## src/rtl/port_fifo.sv

```systemverilog
// port_fifo: show-ahead circular flit FIFO for one router input port.
// The head flit feeds the crossbar directly and req_o decodes its destination port.
module port_fifo #(
  parameter int DEPTH = 4,
  parameter int WIDTH = 16
) (
  input  logic                       clk_i,
  input  logic                       rst_ni,
  input  logic                       push_i,
  input  logic [WIDTH-1:0]           data_i,
  input  logic                       pop_i,
  output logic [WIDTH-1:0]           head_o,
  output logic [4:0]                 req_o,
  output logic                       empty_o,
  output logic                       full_o,
  output logic [$clog2(DEPTH):0]     count_o,
  output logic                       ovf_o,
  output logic                       udf_o
);

  localparam int PW = $clog2(DEPTH);
  localparam int CW = PW + 1;

  logic [WIDTH-1:0] mem_q [DEPTH];
  logic [PW-1:0]    wr_ptr_q, wr_ptr_d;
  logic [PW-1:0]    rd_ptr_q, rd_ptr_d;
  logic [CW-1:0]    count_q, count_d;
  logic             ovf_q, ovf_d;
  logic             udf_q, udf_d;
  logic             full_s, empty_s;
  logic             push_ok_s, pop_ok_s;
  logic [WIDTH-1:0] head_s;
  logic [4:0]       req_s;

  assign full_s  = (count_q == CW'(DEPTH));
  assign empty_s = (count_q == CW'(0));

  // Accept/reject decisions and next-state for pointers, occupancy and sticky flags
  always_comb begin
    push_ok_s = push_i & ~full_s;
    pop_ok_s  = pop_i & ~empty_s;
    wr_ptr_d  = wr_ptr_q;
    rd_ptr_d  = rd_ptr_q;
    count_d   = count_q;
    if (push_ok_s) begin
      wr_ptr_d = wr_ptr_q + PW'(1);
    end else begin
      wr_ptr_d = wr_ptr_q;
    end
    if (pop_ok_s) begin
      rd_ptr_d = rd_ptr_q + PW'(1);
    end else begin
      rd_ptr_d = rd_ptr_q;
    end
    case ({push_ok_s, pop_ok_s})
      2'b10:   count_d = count_q + CW'(1);
      2'b01:   count_d = count_q - CW'(1);
      default: count_d = count_q;
    endcase
    ovf_d = ovf_q | (push_i & full_s);
    udf_d = udf_q | (pop_i & empty_s);
  end

  // Control state register
  always_ff @(posedge clk_i or negedge rst_ni) begin
    if (!rst_ni) begin
      wr_ptr_q <= '0;
      rd_ptr_q <= '0;
      count_q  <= '0;
      ovf_q    <= 1'b0;
      udf_q    <= 1'b0;
    end else begin
      wr_ptr_q <= wr_ptr_d;
      rd_ptr_q <= rd_ptr_d;
      count_q  <= count_d;
      ovf_q    <= ovf_d;
      udf_q    <= udf_d;
    end
  end

  // Flit storage; contents are never visible while empty, so no reset
  always_ff @(posedge clk_i) begin
    if (rst_ni && push_ok_s) begin
      mem_q[wr_ptr_q] <= data_i;
    end
  end

  // Show-ahead head flit and destination decode (codes 5-7 fold onto local)
  always_comb begin
    head_s = '0;
    req_s  = 5'b00000;
    if (!empty_s) begin
      head_s = mem_q[rd_ptr_q];
      case (head_s[WIDTH-1 -: 3])
        3'd0:    req_s = 5'b00001;
        3'd1:    req_s = 5'b00010;
        3'd2:    req_s = 5'b00100;
        3'd3:    req_s = 5'b01000;
        default: req_s = 5'b10000;
      endcase
    end else begin
      head_s = '0;
      req_s  = 5'b00000;
    end
  end

  assign head_o  = head_s;
  assign req_o   = req_s;
  assign empty_o = empty_s;
  assign full_o  = full_s;
  assign count_o = count_q;
  assign ovf_o   = ovf_q;
  assign udf_o   = udf_q;

endmodule
```

## config.mk

```make
export PLATFORM = ihp-sg13g2
export DESIGN_NAME = port_fifo
export DESIGN_NICKNAME = d
export VERILOG_FILES = /design/src/rtl/port_fifo.sv
export SDC_FILE = /design/constraint.sdc
export NUM_CORES = 1
export LEC_CHECK = 0
export ABC_CLOCK_PERIOD_IN_PS = 1100
export BUFFER_PORTS_ARGS = -buffer_cell sg13g2_buf_4
export CELL_PAD_IN_SITES_DETAIL_PLACEMENT = 0
export CELL_PAD_IN_SITES_GLOBAL_PLACEMENT = 1
export CORE_ASPECT_RATIO = 1.5
export CORE_MARGIN = 20
export CORE_UTILIZATION = 42
export DETAILED_ROUTE_END_ITERATION = 16
export PLACE_DENSITY_LB_ADDON = 0.1
export SLEW_MARGIN = 10
export SYNTH_ARGS = -nofsm -noshare
export SYNTH_HDL_FRONTEND = slang
export SYNTH_SLANG_ARGS = --single-unit
export TNS_END_PERCENT = 100
```

## constraint.sdc

```tcl
create_clock -name clk_i -period 1.1 [get_ports clk_i]
set_clock_uncertainty 0.05 [all_clocks]
set_input_delay 0.22 -clock clk_i [delete_from_list [all_inputs] [get_ports clk_i]]
set_output_delay 0.22 -clock clk_i [all_outputs]
set_load 0.1 [all_outputs]
```

== Word-level counts from Yosys, hierarchy flattened ==
Memory sizes are Yosys's and may differ from the RTL's.
Cells that the tools add are included.
Cells by class
  equality and inequality tests: 6
  bitwise gates (word level): 8
  reduce and logical (&&, ||, !) cells: 4
  mux-type cells: 6
  add/subtract/negate cells: 4
Operators with widths (number)
  5-bit case mux with 4 select lines: 1
  16-bit two-way mux: 1
  3-bit by 2-bit == test with 1-bit output, second input constant: 2
  3-bit logical NOT: 2
  3-bit case mux with 2 select lines: 1
  5-bit two-way mux: 1
  2-bit by 1-bit adder with 2-bit output, second input constant: 2
  1-bit AND: 4
  3-bit by 1-bit adder with 3-bit output, second input constant: 1
  3-bit by 1-bit == test with 1-bit output, second input constant: 1
  3-bit == test, second input constant: 1
  3-bit by 1-bit subtractor with 3-bit output, second input constant: 1
  2-bit by 1-bit == test with 1-bit output, second input constant: 1
  2-bit == test, second input constant: 1
  1-bit two-way mux: 2
  1-bit inverter: 2
  1-bit OR: 2
  2-bit nonzero test: 1
  1-bit logical AND: 1
Storage, ports and cells
  output and inout port bits: 28
  bits of input ports: 20
  bits in writable memories: 64
  bits in registers: 9
  memories kept: 1
  word-level logic and storage cells: 34
Memories
  mem_q: words 4, bits a word 16, read ports 1, clocked after Yosys merged registers in 0, write ports 1, line 24  | logic [WIDTH-1:0] mem_q [DEPTH];

== Longest topological paths before layout ==
Gate-level depths: netlist (run 1).
  depth after elaboration: 6
  mapped depth: 7

== Worst setup path after synthesis (run 1) ==
OpenSTA, ideal clock, no wires.
  kind: reg2out
  from: register count_q[0] (netlist: count_o[0])
  to: output port head_o[10]
  path buffers: 3
  data required time: 830 ps
  path slack: -1150 ps
  cell stages (with the launch flop): 6
  arrival: 1980 ps
  cell sequence: dfrbpq_1 buf_16 nor3_1 buf_2 buf_1 nor2b_1
On the way
  cells in the longest elaborated chain, start to end: 2
Ends and longest elaborated chain
  start: declaration: line 27  | logic [CW-1:0] count_q, count_d;
  start signal: assignment: line 75  | count_q <= count_d;
  3-bit logical NOT: line 36  | assign empty_s = (count_q == CW'(0));
  via empty_o: line 14  | output logic empty_o,
  16-bit two-way mux: line 92  | if (!empty_s) begin
  end: declaration: line 12  | output logic [WIDTH-1:0] head_o,
The timed path passes the listed nets, and every way through them passes these cells.

== Worst setup path after layout (run 1) ==
  from: register rd_ptr_q[0]
  to: output port head_o[9]
On the way
  cells in the longest elaborated chain, start to end: 2
Ends and longest elaborated chain
  start: declaration: line 26  | logic [PW-1:0] rd_ptr_q, rd_ptr_d;
  start signal: assignment: line 74  | rd_ptr_q <= rd_ptr_d;
  memory read 4 x 16 bit
  16-bit two-way mux: line 92
No other way between the ends.

==> flow_summary.json, run 1 <==
{
  "yosysMostFrequentCell": "dfrbpq_1",
  "n_antenna_cell": 0,
  "synth_area_per_cell_um2": 27.2,
  "grt_pass1_vias": 2425,
  "port_buffers": 47,
  "min_path_type": "in2reg",
  "clock_path_buffers": 2,
  "final_cells": 403,
  "final_hold_viol_count": 0,
  "synth_top_cell_area_share": 0.563,
  "io_pins": 48,
  "cts-root-buf": "buf_8",
  "drv_fanout": 1,
  "post-route-min-period_ns": 1.45,
  "synth_seq_cells": 73,
  "finalSetupViolCount": 82,
  "grt-ovfl-total": 0,
  "ys_types": 27,
  "path_max_fanout": 4,
  "drtIter0Drc": 71,
  "relSlewSlack": 0.917,
  "leakagePower_nw": 444,
  "finalCritPeriodShare": 1.32,
  "worst_slew_pin_slew_ns": 0.209,
  "routed-via-count": 2158,
  "ys.warnings.count": 1,
  "dr.pass1.iters": 4,
  "end_kind": "output port",
  "via_per_inst": 5.35,
  "whs_ns": 0.0799,
  "track_usage": 0.0589,
  "vdd_drop_max_mv": 16.3,
  "cap_viol_max_count": 0,
  "critPathLaunchType": "flip-flop",
  "syn_area_um2": 6350,
  "core_um2": 14700,
  "syn_to_final_growth_pct": 44.2,
  "grt_max_degree": 17,
  "cp.arrival_ns": 1.18,
  "die_area_um2": 26800,
  "synth_area_leaders": "dfrbpq_1 (56%), mux2_1 (19%), mux4_1 (9.6%)",
  "worstPathRequired_ns": 0.83,
  "synth_top_cells_by_count": "dfrbpq_1 (73), mux2_1 (65), mux4_1 (16), nor2b_1 (16)",
  "setup-tns-final_ns": -8.84,
  "start_util": 0.431,
  "h-tree-depth": 4,
  "wire_per_inst_um": 27.3,
  "route.detailed.drc": 0,
  "fmax_mhz": 689,
  "ant_nets": 0,
  "synthFlopType": "dfrbpq_1",
  "violations": "max-fanout violations, negative setup slack",
  "drv_slew": 0,
  "synthCells": 233,
  "worst_slack_ns": -0.352,
  "numCtsBuffers": 17,
  "seq_area_frac_synth": 0.563,
  "synth_area_leader_cell": "dfrbpq_1",
  "clock_sinks": 73,
  "cts_tree": "done",
  "clkTransAtPathRegs_ns": 0.03,
  "die_w_um": 140,
  "crit_type": "reg2out",
  "cts_hold_buffers": 0,
  "layout-drive-gt1-share": 0.323,
  "routed_wl_um": 11000,
  "dp.cells": 365,
  "antenna_found_initial": 0,
  "tap-cell-count": 0,
  "rsz0062_at_grt": "true",
  "grt_pass1_wl_um": 16800,
  "powerDensity_nw_per_um2": 1830,
  "rows": 39,
  "final_nets": 418,
  "status": "complete, but fails checks",
  "gp_congestion": 0.489,
  "clock_latency_ns": 0.29,
  "hpwl_um": 7870,
  "die_h_um": 191
}
==> area by class of cell <==
cell class	instances	area, µm²
multi-input cells	139	2450
tie cells	64	464
flip-flops and latches	73	3590
fillers	687	5560
repair buffers	99	1820
clock inverters	7	38.1
clock buffers	17	749
inverters	4	39.9
==> what timing repair did <==
| action | in CTS | in global routing |
|---|---|---|
| resized for setup | 46 | 16 |
| setup buffers | 11 | 6 |
| pin swaps | 7 | 6 |
| setup endpoints to repair | 48 | 89 |
==> routing by layer <==
layer	vias up	wire, µm	track usage
Metal1	1194	-	-
Metal2	944	6180	0.154
Metal3	20	4710	0.0891
Metal4	0	99	0
Metal5	-	0	0
==> registers in the layout, indices dropped and copies added, names as in the netlist <==
signal,count
ovf_o,1
udf_o,1
rd_ptr_q,2
mem_q,64
wr_ptr_q,2
count_o,3
==> per-stage QoR <==
stage | worst slack (ns) | utilization | power (mW) | cell area [µm²]
after global routing | -0.418 | 0.622 | 17.3 | 9150
after detailed placement | -0.116 | 0.523 | 12.8 | 7700
after global placement | -0.0965 | 0.523 | 12.7 | 7700
final | -0.352 | 0.622 | 16.7 | 9150
after CTS | -0.373 | 0.612 | 16.7 | 9000
after floorplan | -0.359 | - | 11.1 | 6930
==> power by group <==
part	internal, mW	switching, mW
clock network	2.19	0.901
registers	5.38	0.472
logic	3.83	3.95
==> logic make-up (layout without fill, tap and decap cells) <==
group | after synthesis | after routing | synth area share
other | 1 | 64 | 0.00114
buffers and inverters | 20 | 127 | 0.0629
AO/OA/AOI/OAI | 11 | 11 | 0.0183
AND/OR/NAND/NOR | 43 | 43 | 0.0634
multiplexers | 81 | 81 | 0.282
XOR/XNOR | 4 | 4 | 0.00915
flip-flops | 73 | 73 | 0.563
==> critical path, cell delays in order (launching register included) <==
cell      delay, ns
dfrbpq_2       0.19
buf_2          0.13
buf_8          0.12
mux4_1         0.22
nor2b_2        0.09
buf_4          0.13
==> worst paths after layout <==
path / startpoint / endpoint / slack [ns] / cells after the start
hold reg to reg: ovf_o / ovf_o / 0.24 / 1
max in group asynchronous: rst_ni / ovf_o / 0.66 / 2
setup reg to reg: count_o[1] / mem_q[3][5] / -0.05 / 6
min in group asynchronous: rst_ni / rd_ptr_q[0] / 0.09 / 1
hold / removal: data_i[1] / mem_q[3][1] / 0.08 / 2
setup / recovery: rd_ptr_q[0] / head_o[9] / -0.35 / 5
==> layout by cell type, fill, tap and decap left out, drive strengths merged, types with 4 or more instances in the layout <==
master  netlist  layout
a21oi         4       4
nand2b        5       5
xnor2         4       4
nand2         4       4
o21ai         4       4
dfrbpq       73      73
nor2          6       6
mux2         65      65
buf          16     116
tiehi         1      64
inv           4      11
mux4         16      16
nor2b        16      16
No activity file was read; power rests on OpenSTA's default activity.
==> inputs of run 2 (changes only) <==
==> constraint.sdc (replaced) <==
create_clock -name clk_i -period 1.1 [get_ports clk_i]
set_clock_uncertainty 0.05 [all_clocks]
set_input_delay 0.22 -clock clk_i [delete_from_list [all_inputs] [get_ports clk_i]]
set_output_delay 0.22 -clock clk_i [all_outputs]
set_load 0.01 [all_outputs]
==> flow_summary.json, run 2 (synthesis results as in run 1) <==
{
  "status": "complete, but fails checks",
  "violations": "max-fanout violations, negative setup slack",
  "gp_congestion": 0.490,
  "worst_slack_ns": -0.333,
  "path_max_fanout": 4,
  "tap-cell-count": 0,
  "r2r_end": "mem_q[2][11]",
  "r2r-start": "count_o[1]",
  "track_usage": 0.0594,
  "hpwl_um": 8080,
  "path_cells": "buf_4, buf_8, buf_16, mux4_1, nor2b_2, buf_4",
  "die_area_um2": 26800,
  "finalCritPeriodShare": 1.30,
  "largest_reg_flops": 64,
  "top_register": "mem_q",
  "fmax_mhz": 698,
  "leakagePower_nw": 450,
  "powerDensity_nw_per_um2": 1560,
  "slowest_stage": "mux4_1",
  "grt_pass1_vias": 2373,
  "multi_input_comb_area_um2": 2440,
  "min_path_type": "in2async",
  "critPathBufInv": 4,
  "rows": 39,
  "io_pins": 48,
  "post-place-ws_ns": -0.109,
  "clock_latency_ns": 0.30,
  "h-tree-depth": 4,
  "worst_slew_pin_slew_ns": 0.221,
  "via_per_inst": 5.35,
  "antenna_found_initial": 0,
  "route.detailed.drc": 0,
  "critical-path-top-delay-family": "buffers and inverters",
  "layout-drive-gt1-share": 0.320,
  "dr.pass1.iters": 4,
  "grt-ovfl-total": 0,
  "r2r_setup_slack_ns": -0.06,
  "drtIter0Drc": 70,
  "grt_pass1_wl_um": 16700,
  "post-route-min-period_ns": 1.43,
  "n_antenna_cell": 0,
  "syn_to_final_growth_pct": 40.0,
  "critPathLaunchType": "flip-flop",
  "cap_viol_max_count": 0,
  "final_common_cell": "dfrbpq_1",
  "cts-root-buf": "buf_8",
  "crit_type": "reg2out",
  "vdd_drop_max_mv": 14.1,
  "critPathMostFrequentCell": "buf_4",
  "numCtsBuffers": 17,
  "grt_max_degree": 17,
  "routed-via-count": 2122,
  "area.sequential_um2": 3590,
  "worstPathRequired_ns": 0.83,
  "clkTransAtPathRegs_ns": 0.03,
  "finalSetupViolCount": 79,
  "rsz0062_at_grt": "true",
  "routed_wl_um": 10700,
  "cp.arrival_ns": 1.16,
  "cts_tree": "done",
  "clock_sinks": 73,
  "final_cell_mix": "dfrbpq_1 (68), mux2_1 (65), tiehi (64)",
  "rr_worst_depth": 8,
  "cts_hold_buffers": 0,
  "die_w_um": 140,
  "setup-tns-final_ns": -7.39,
  "port_buffers": 47,
  "final_nets": 412,
  "wire_per_inst_um": 26.9,
  "n_fill_cell": 722,
  "drv_slew": 0,
  "clock_path_buffers": 2,
  "core_um2": 14700,
  "critPathMaxStageDelay_ns": 0.23,
  "die_h_um": 191,
  "start_util": 0.431,
  "ant_nets": 0,
  "drv_fanout": 1,
  "end_kind": "output port",
  "relSlewSlack": 0.912,
  "final_hold_viol_count": 0
}
[run 2: cell count changes in the layout (fill, tap and decap cells not counted), moves of 5 or more]
| cell | change |
|---|---|
| buf_16 | -5 |
| buf_4 | +10 |
| buf_8 | -5 |
| buf_1 | -6 |
[run 2: metal layers]
metal	track usage	part of all wire	wire length [µm]	up-vias
Metal1	-	-	-	1180
Metal2	0.156	0.57	6140	935
Metal3	0.0899	0.42	4490	7
Metal4	0	0.0056	60	0
Metal5	0	0	0	-
[run 2: power breakdown]
group,switching [mW],internal [mW]
clock,0.905,2.19
combinational,1.56,3.40
sequential,0.481,5.38
total,2.94,11.0
[run 2: cell type report]
cell class | count | area share
timing repair buffer | 93 | 0.178
sequential | 73 | 0.403
tie | 64 | 0.0522
clock inverter | 7 | 0.00429
clock buffer | 17 | 0.0843
multi-input combinational | 139 | 0.275
inverter | 4 | 0.00327
[run 2: through the flow]
stage	area, µm²	util	power (mW)	hold slack (ns)	std cells
after global routing	8890	0.604	14.6	0.0363	397
after global placement	7590	0.516	10.0	0.226	363
after detailed placement	7590	0.516	10.0	0.228	363
after floorplan	6810	-	8.43	0.229	296
final	8890	0.604	13.9	0.0722	397
after CTS	8810	0.598	13.9	0.0485	397
[run 2: repair_timing]
item | CTS | global route
setup endpoints to repair | 72 | 88
pin swaps | 7 | 7
setup buffers | 10 | 2
gates resized for setup | 51 | 22
[run 2: worst max-delay path by stage]
stage,from,to,slack (ns),depth (start not counted)
CTS,rd_ptr_q[0],req_o[0],-0.36,5
detailed placement,push_i,mem_q[2][1],-0.11,6
global placement,push_i,mem_q[2][4],-0.08,6
global route,rd_ptr_q[0],head_o[4],-0.40,6
floorplan,count_o[0],mem_q[3][10],0.002,7
finish,rd_ptr_q[0],head_o[7],-0.33,6
==> inputs of run 3 (changes only) <==
--- a/config.mk
+++ b/config.mk
@@ -13,7 +13,7 @@
 export CORE_MARGIN = 20
 export CORE_UTILIZATION = 42
 export DETAILED_ROUTE_END_ITERATION = 16
-export PLACE_DENSITY_LB_ADDON = 0.1
+export PLACE_DENSITY = 0.85
 export SLEW_MARGIN = 10
 export SYNTH_ARGS = -nofsm -noshare
 export SYNTH_HDL_FRONTEND = slang
==> flow_summary.json, run 3 (synthesis results as in run 1) <==
{
  "cts_tree": "done",
  "violations": "max-fanout violations, negative setup slack",
  "grt_use_metal2": 0.149,
  "gp_congestion": 0.484,
  "track_usage": 0.0589,
  "critPathLaunchType": "flip-flop",
  "powerDensity_nw_per_um2": 1580,
  "drv_slew": 0,
  "p_comb_frac": 0.366,
  "port_buffers": 47,
  "clkTransAtPathRegs_ns": 0.03,
  "grt-ovfl-total": 0,
  "post-route-min-period_ns": 1.41,
  "end_kind": "output port",
  "setup-tns-final_ns": -6.84,
  "finalSetupViolCount": 68,
  "largest_reg_flops": 64,
  "finalCritPeriodShare": 1.28,
  "cts_hold_buffers": 0,
  "switching_share": 0.212,
  "routed_wl_um": 10600,
  "route.detailed.drc": 0,
  "tap-cell-count": 0,
  "die_area_um2": 26800,
  "via_per_inst": 5.40,
  "final_hold_viol_count": 0,
  "numCtsBuffers": 17,
  "final_cell_mix": "dfrbpq_1 (69), mux2_1 (65), tiehi (64)",
  "leakagePower_nw": 450,
  "internal-power_mw": 11.1,
  "drv_fanout": 1,
  "top_register": "mem_q",
  "whs_ns": 0.0724,
  "use_metal4": 0.00401,
  "die_h_um": 191,
  "start_util": 0.431,
  "routed-via-count": 2175,
  "hpwl_um": 7840,
  "total_power_mw": 14.1,
  "metal3_usage": 0.0900,
  "path_cells": "buf_2, buf_8, buf_16, mux4_1, nor2b_2, buf_8",
  "clockPowerShare": 0.218,
  "die_w_um": 140,
  "rows": 39,
  "core_um2": 14700,
  "final_common_cell": "dfrbpq_1",
  "p_sw_mw": 2.99,
  "post-place-ws_ns": -0.104,
  "worst_slack_ns": -0.309,
  "clock_latency_ns": 0.29,
  "grt-busiest-layer": "Metal2",
  "cts-root-buf": "buf_8",
  "slowest_stage": "mux4_1",
  "min_path_type": "in2async",
  "antenna_found_initial": 0,
  "worst_slew_pin_slew_ns": 0.237,
  "worstPathRequired_ns": 0.83,
  "h-tree-depth": 4,
  "layout-drive-gt1-share": 0.305,
  "cap_viol_max_count": 0,
  "n_antenna_cell": 0,
  "critPathMostFrequentCell": "buf_8",
  "p_seq_frac": 0.416,
  "grt_pass1_wl_um": 17000,
  "status": "complete, but fails checks",
  "clock_sinks": 73,
  "critPathMaxStageDelay_ns": 0.21,
  "critical-path-top-delay-family": "buffers and inverters",
  "grt_max_degree": 17,
  "fmax_mhz": 709,
  "vdd_drop_max_mv": 12.8,
  "grt_pass1_vias": 2537,
  "ant_nets": 0,
  "drtIter0Drc": 66,
  "rsz0062_at_grt": "true",
  "critPathBufInv": 4,
  "path_max_fanout": 7,
  "final_nets": 418,
  "syn_to_final_growth_pct": 40.3,
  "cp.arrival_ns": 1.14,
  "relSlewSlack": 0.905,
  "clock_path_buffers": 2,
  "wire_per_inst_um": 26.3,
  "io_pins": 48,
  "crit_type": "reg2out",
  "dr.pass1.iters": 4
}
## run 3: repair_timing
item                                    CTS  global route
pin swaps                                 9             3
resized for setup                        51            21
setup buffers                            14             4
endpoints found under the setup margin   79            86
## run 3: layout make-up
cell class | instances | area, µm²
Timing Repair Buffer | 99 | 1590
Sequential cell | 73 | 3580
Fill cell | 713 | 5810
Tie cell | 64 | 464
Multi-Input combinational cell | 139 | 2450
Clock buffer | 17 | 749
Inverter | 4 | 29.0
Clock inverter | 7 | 38.1
## run 3: per-layer routing
metal   vias to the layer above  part of all wire  routed length [µm]
Metal1                     1184                 -                   -
Metal2                      963              0.56                5990
Metal3                       28              0.42                4420
Metal4                        0             0.019                 205
Metal5                        -                 0                   0
## run 3: power by group through the flow
stage / clock (mW) / combinational [mW] / sequential [mW]
6_report: 3.08 / 5.16 / 5.87
5_1_grt: 3.23 / 5.53 / 5.97
4_1_cts: 3.12 / 4.91 / 5.88
3_5_place_dp: 0 / 4.09 / 5.89
3_3_place_gp: 0 / 4.04 / 5.85
2_1_floorplan: 0 / 2.72 / 5.71
## run 3: worst paths after layout
check / startpoint / to / slack (ns) / depth (start not counted)
max: rd_ptr_q[0] / head_o[6] / -0.31 / 6
min: rst_ni / rd_ptr_q[0] / 0.07 / 1
max reg2reg: count_o[1] / mem_q[3][0] / -0.03 / 6
max in group asynchronous: rst_ni / ovf_o / 0.63 / 2
min reg2reg: udf_o / udf_o / 0.25 / 1
min in group clk_i: data_i[13] / mem_q[3][13] / 0.08 / 2
## run 3: per-stage QoR
step	cell area [µm²]	cells	utilization
5_1_grt	8910	403	0.605
3_3_place_gp	7510	361	0.510
3_5_place_dp	7510	361	0.510
6_report	8910	403	0.605
2_1_floorplan	6810	296	-
4_1_cts	8720	399	0.593
## run 3: worst reg2reg max path, delay by kind of cell (launching register included)
family                 cells  stage delay, ns
AO/OA/AOI/OAI              1            0.11
buffers and inverters      2            0.20
flip-flops                 1            0.20
multiplexers               1            0.16
AND/OR/NAND/NOR            2            0.29
